### src/rtl/pwm_decoder.sv
// Four-slot PWM frame decoder: measures the leading high-time of each slot,
// checks slot shape, and delivers all four duties together once per frame.
module pwm_decoder #(
   parameter int SLOT_LEN = 4,
   parameter int CW       = 3
) (
   input  logic          clk,
   input  logic          rst,
   input  logic          pwm_in,
   input  logic          sync,
   output logic [CW-1:0] duty0,
   output logic [CW-1:0] duty1,
   output logic [CW-1:0] duty2,
   output logic [CW-1:0] duty3,
   output logic          frame_valid,
   output logic          slot_err,
   output logic          sync_err,
   output logic          locked
);

   typedef enum logic {IDLE, RUN} state_t;

   state_t        state;
   logic [1:0]    s;
   logic [3:0]    p;
   logic [CW-1:0] hi_cnt;
   logic          zero_seen;
   logic          bad;
   logic [CW-1:0] staging0, staging1, staging2;
   logic [2:0]    bad_flags;

   logic          active;
   logic          restart;
   logic          last;
   logic [1:0]    cur_s;
   logic [3:0]    cur_p;
   logic [CW-1:0] hi_new;
   logic          zero_base;
   logic          bad_new;

   // A sync always pins the current sample to slot 0 position 0; when it
   // arrives off-boundary in RUN the partial frame is abandoned.
   always_comb begin
      active    = (state == RUN) || sync;
      restart   = (state == RUN) && sync && ((s != 2'd0) || (p != 4'd0));
      cur_s     = sync ? 2'd0 : s;
      cur_p     = sync ? 4'd0 : p;
      zero_base = (cur_p == 4'd0) ? 1'b0 : zero_seen;
      hi_new    = ((cur_p == 4'd0) ? '0 : hi_cnt) + {{(CW-1){1'b0}}, pwm_in};
      bad_new   = ((cur_p == 4'd0) ? 1'b0 : bad) | (pwm_in & zero_base);
      last      = (cur_p == 4'(SLOT_LEN - 1));
   end

   always_ff @(posedge clk or posedge rst) begin
      if (rst) begin
         state       <= IDLE;
         s           <= '0;
         p           <= '0;
         hi_cnt      <= '0;
         zero_seen   <= 1'b0;
         bad         <= 1'b0;
         staging0    <= '0;
         staging1    <= '0;
         staging2    <= '0;
         bad_flags   <= '0;
         duty0       <= '0;
         duty1       <= '0;
         duty2       <= '0;
         duty3       <= '0;
         frame_valid <= 1'b0;
         slot_err    <= 1'b0;
         sync_err    <= 1'b0;
         locked      <= 1'b0;
      end else begin
         frame_valid <= 1'b0;
         sync_err    <= restart;
         if (active) begin
            state  <= RUN;
            locked <= 1'b1;
            if (last) begin
               hi_cnt    <= '0;
               zero_seen <= 1'b0;
               bad       <= 1'b0;
               p         <= 4'd0;
               s         <= cur_s + 2'd1;
               // Slot 3 bypasses staging so the frame is delivered on its last sample.
               case (cur_s)
                  2'd0: begin staging0 <= hi_new; bad_flags[0] <= bad_new; end
                  2'd1: begin staging1 <= hi_new; bad_flags[1] <= bad_new; end
                  2'd2: begin staging2 <= hi_new; bad_flags[2] <= bad_new; end
                  default: begin
                     duty0       <= staging0;
                     duty1       <= staging1;
                     duty2       <= staging2;
                     duty3       <= hi_new;
                     slot_err    <= bad_new | (|bad_flags);
                     frame_valid <= 1'b1;
                  end
               endcase
            end else begin
               hi_cnt    <= hi_new;
               zero_seen <= zero_base | ~pwm_in;
               bad       <= bad_new;
               p         <= cur_p + 4'd1;
               s         <= cur_s;
            end
         end
      end
   end

endmodule

### config.mk
export PLATFORM = ihp-sg13g2
export DESIGN_NAME = pwm_decoder
export DESIGN_NICKNAME = d
export VERILOG_FILES = /design/src/rtl/pwm_decoder.sv
export SDC_FILE = /design/constraint.sdc
export NUM_CORES = 1
export LEC_CHECK = 0
export BUFFER_PORTS_ARGS = -buffer_cell sg13g2_buf_4
export CORE_MARGIN = 30
export CORE_UTILIZATION = 25
export DETAILED_ROUTE_END_ITERATION = 16
export GPL_TIMING_DRIVEN = 0
export PLACE_DENSITY = 0.49
export SLEW_MARGIN = 40
export SYNTH_ARGS = -nofsm -noshare
export SYNTH_HDL_FRONTEND = slang
export SYNTH_SLANG_ARGS = --single-unit
### constraint.sdc
create_clock -name clk -period 1.2 [get_ports clk]
set_input_delay 0.18 -clock clk [delete_from_list [all_inputs] [get_ports clk]]
set_output_delay 0.18 -clock clk [all_outputs]
set_load 0.01 [all_outputs]
Yosys cells after proc, flatten, opt, wreduce, memory -nomap -nowiden
Index checks and enable logic that the tools add are counted.

storage, ports and cells
  register bits after elaboration = 39
  bits of input ports = 4
  output and inout bits = 16
  logic and storage cells = 58

cells by class
  $add $sub $neg = 3
  eq/ne operators = 3
  muxes and demuxes = 13
  bitwise logic cells = 6
  reduce and logical (&&, ||, !) cells = 14

operators with widths
  cell                                                 count
  AND reduction 3 bit                                  4
  2-to-1 mux 4 bit                                     2
  2-to-1 mux 1 bit                                     7
  2-to-1 mux 3 bit                                     2
  OR reduction 3 bit                                   2
  adder 4 x 1 -> 4 bit, second input constant          1
  equality test 4 x 2 -> 1 bit, second input constant  1
  zero test 4 bit                                      1
  2-to-1 mux 2 bit                                     2
  nonzero test 4 bit                                   1
  adder 3 x 1 -> 3 bit                                 1
  OR 1 bit                                             3
  adder 2 x 1 -> 2 bit, second input constant          1
  equality test 2 x 1 -> 1 bit, second input constant  1
  equality test 2 bit, second input constant           1
  logical AND 1 bit                                    2
  zero test 2 bit                                      1
  logical OR 1 bit                                     2
  inverter 1 bit                                       2
  nonzero test 2 bit                                   1
  bitwise AND 1 bit                                    1

Logic depth before layout (Yosys ltp)
  depth in word-level cells = 6
  depth in mapped cells = 6

Worst setup path before layout
OpenSTA, ideal clock, no wires.

  path type = register -> register
  from = register state
  to = register duty3[2]
  setup time = 0.122 ns
  data arrival time = 1.105 ns
  required time = 1.078 ns
  path slack = -0.027 ns
  cell stages (with the launch flop) = 6
  path buffers = 2
  period minus slack after synthesis = 1.227 ns
  path through = dfrbpq_1 buf_8 nand3_1 nor4_2 buf_8 mux2_1

between the ends
  word-level cells in the longest chain between the ends = 2

RTL lines
  element                        RTL line  text
  start: declaration             23        state_t state;
  start signal: assignment       56        state <= IDLE;
  start signal: assignment       78        state <= RUN;
  logical OR 1 bit               44        active = (state == RUN) || sync;
  AND reduction 3 bit (no line)  --
  end signal: assignment         95        duty3 <= hi_new;
  end: declaration               14        output logic [CW-1:0] duty3,

Every way passes these cells.
A chain may end at the register's enable or synchronous reset.

Worst setup path after layout
  from = register state
  to = register staging1[2]

between the ends
  word-level cells in the longest chain between the ends = 2

RTL lines
  element                        RTL line  text
  logical OR 1 bit               44
  AND reduction 3 bit (no line)  --
  end signal: assignment         89        2'd1: begin staging1 <= hi_new; bad_flags[1] <= bad_new; end
  end: declaration               29        logic [CW-1:0] staging0, staging1, staging2;

Every way passes these cells.

==> results.json <==
{
  "p_total_uw": 2670,
  "drive_gt1_share_pct": 26.4,
  "period_share_pct": 97.1,
  "place_ws_ps": -609,
  "synth_seq_area_share_pct": 61.1,
  "via_per_inst": 5.89,
  "routed_wl_um": 5250,
  "nets": 198,
  "nWellTaps": 0,
  "stdcell_count": 193,
  "grt_remaining_overflow": 0,
  "globalRouteTotalUtil_pct": 2.58,
  "syn_nets": 145,
  "synth.avg_cell_area_sq_um": 22.2,
  "path_cells": "buf_8, nand3_1, buf_4, nor3_2, and3_2, mux2_1",
  "status": "completed",
  "hold_path_class": "input port to flip-flop",
  "drv_cap": 0,
  "worstMarginPinSlew_ps": 279,
  "first_pass_iters": 4,
  "die-width_um": 172,
  "timing.fmax_ghz": 0.858,
  "slew-limit-headroom_pct": 88.9,
  "wl_metal3_um": 2540,
  "yosysWarningCount": 1,
  "ctsRootBufferMaster": "buf_4",
  "dr_total_vias": 1136,
  "required_ps": 1310,
  "slew_viol_final": 0,
  "cts_sinks": 39,
  "worstSkewPairLatency_ps": 230,
  "ys_ff_latch": 39,
  "dpl-instance-area_sq_um": 3470,
  "max-vdd-ir-drop_uv": 10100,
  "synth_area_sq_um": 3120,
  "grt_pass1_wl_um": 8000,
  "cts_buffers": 9,
  "r2r_cells": 6,
  "fin_skew_ps": 4.61,
  "crit_cells": 6,
  "core-area_sq_um": 12200,
  "r2r_slack_ps": 30,
  "cts_tree": "built",
  "end_kind": "flip-flop",
  "wl_metal4_um": 61,
  "area_growth_pct": 20.2,
  "port_buffers": 19,
  "die_y_um": 172,
  "grt_antenna_before_repair": 0,
  "rsz0062_at_grt": "yes",
  "syn_inst": 141,
  "period_minus_slack_ps": 1170,
  "path_max_fanout": 5,
  "grt_pass1_vias": 1257,
  "setup_viol": 0,
  "initial_core_util_pct": 25.6,
  "clockBufferDepth": 2,
  "path_class": "flip-flop to flip-flop",
  "cts.clk_slew.worst_paths_ps": 40,
  "hold_ws_ps": 140,
  "cp_slowest_stage_delay_ps": 250,
  "final_cell_mix": "dfrbpq_1 (36), buf_4 (31), mux2_1 (19)",
  "gp_congestion": 0.480,
  "fp.dieArea_sq_um": 29500,
  "place_inst": 170,
  "hold_path_depth": 2,
  "num_rows": 29,
  "leakagePower_uw": 0.547,
  "final_common_cell": "dfrbpq_1",
  "hold_viol": 0,
  "setup.worst_path.start_class": "flip-flop",
  "final_cell_area_sq_um": 3750,
  "cpLargestDelayFamily": "simple AND/OR/NAND/NOR gates",
  "fanout_violations": 0,
  "wl_metal2_um": 2640,
  "drt_iter0_drc": 40,
  "cp_slowest_cell": "and3_2",
  "arrival_ps": 1280,
  "powerDensity_nw_per_um2": 710,
  "drc": 0,
  "n_antenna_cell": 0,
  "setup_slack_ps": 34.4,
  "dpl.hpwl_um": 3710,
  "synthDistinctLibCells": 27,
  "h-tree-depth": 3,
  "ant_nets": 0,
  "io_pins": 20,
  "critPathBufInv": 2,
  "grt_max_degree": 9,
  "wl_per_cell_um": 27.2
}
-- state kept, by name (all words and copies together), names as in the netlist, 2 cells and up --
name / count
duty3: 3
staging1: 3
bad_flags: 3
hi_cnt: 3
duty0: 3
s: 2
p: 4
duty1: 3
duty2: 3
staging0: 3
staging2: 3
-- Yosys cell counts --
cell / instances / area, sq um
nor3_2: 1 / 16.3
mux2_2: 5 / 99.8
and3_1: 1 / 12.7
or2_1: 2 / 18.1
nand3b_1: 2 / 25.4
nor4_1: 2 / 21.8
a21o_1: 1 / 12.7
xnor2_1: 3 / 43.5
nor2_1: 12 / 87.1
nand3_1: 4 / 36.3
nor3_1: 4 / 36.3
nand2_1: 7 / 50.8
or3_1: 1 / 12.7
nand2b_1: 2 / 18.1
and2_1: 1 / 9.07
a21oi_1: 7 / 63.5
buf_1: 3 / 21.8
nand4_1: 1 / 10.9
xor2_1: 3 / 43.5
nor2b_1: 2 / 18.1
nor4_2: 2 / 43.5
or2_2: 1 / 10.9
o21ai_1: 9 / 81.6
buf_8: 2 / 47.2
mux2_1: 19 / 345
dfrbpq_1: 39 / 1910
inv_1: 5 / 27.2
-- final cells by class --
class	instances	area [sq um]
fill	804	8450
sequential	39	1920
multi-input combinational	92	1120
timing repair buffer	44	519
clock buffer	9	131
buffer	3	38.1
inverter	5	27.2
clock inverter	1	5.44
-- path summary, 6_finish.rpt --
| check | from | endpoint |
|---|---|---|
| worst max register to register | state$_DFFE_PP0P_ | staging1[2]$_DFFE_PP0P_ |
| worst min-delay path | pwm_in | zero_seen$_DFFE_PP0P_ |
| worst min register to register | bad$_DFFE_PP0P_ | bad$_DFFE_PP0P_ |
| max in group asynchronous | rst | staging0[2]$_DFFE_PP0P_ |
| min in group asynchronous | rst | duty3[0]$_DFFE_PP0P_ |
| worst max-delay path | state$_DFFE_PP0P_ | staging1[2]$_DFFE_PP0P_ |
-- routing by layer --
metal / GRT usage (%) / part of all wire, %
Metal5: 0 / 0
Metal4: 0 / 1.2
Metal3: 4.45 / 48
Metal2: 6.01 / 50
-- what timing repair did --
item                       CTS  global route
gates resized for setup     11             3
pin swaps                    4             4
cloned                       0             0
setup endpoints to repair   27            22
hold buffers                 0             0
setup buffers                8             7
-- logic make-up (layout without fill, tap and decap cells) --
logic type / after synthesis / after routing / share of synthesized area, %
XOR/XNOR: 6 / 6 / 2.79
multiplexers: 24 / 24 / 14.2
buffers and inverters: 10 / 62 / 3.08
AND/OR/NAND/NOR: 45 / 45 / 13.7
AO/OA/AOI/OAI: 17 / 17 / 5.05
flip-flops: 39 / 39 / 61.1
-- where the power goes --
group,internal [uW],total [uW],switching (uW)
Clock,277,564,286
Sequential,1880,1920,40.9
Combinational,96.6,182,85.7
Total,2250,2670,413
-- stage by stage --
step	util [%]	TNS, ps
after floorplan	-	0
after global placement	27.9	-12880
after detailed placement	28.4	-10220
after CTS	30.3	0
after global routing	30.8	-214
final	30.8	0
(Power assumes the default switching activity.)
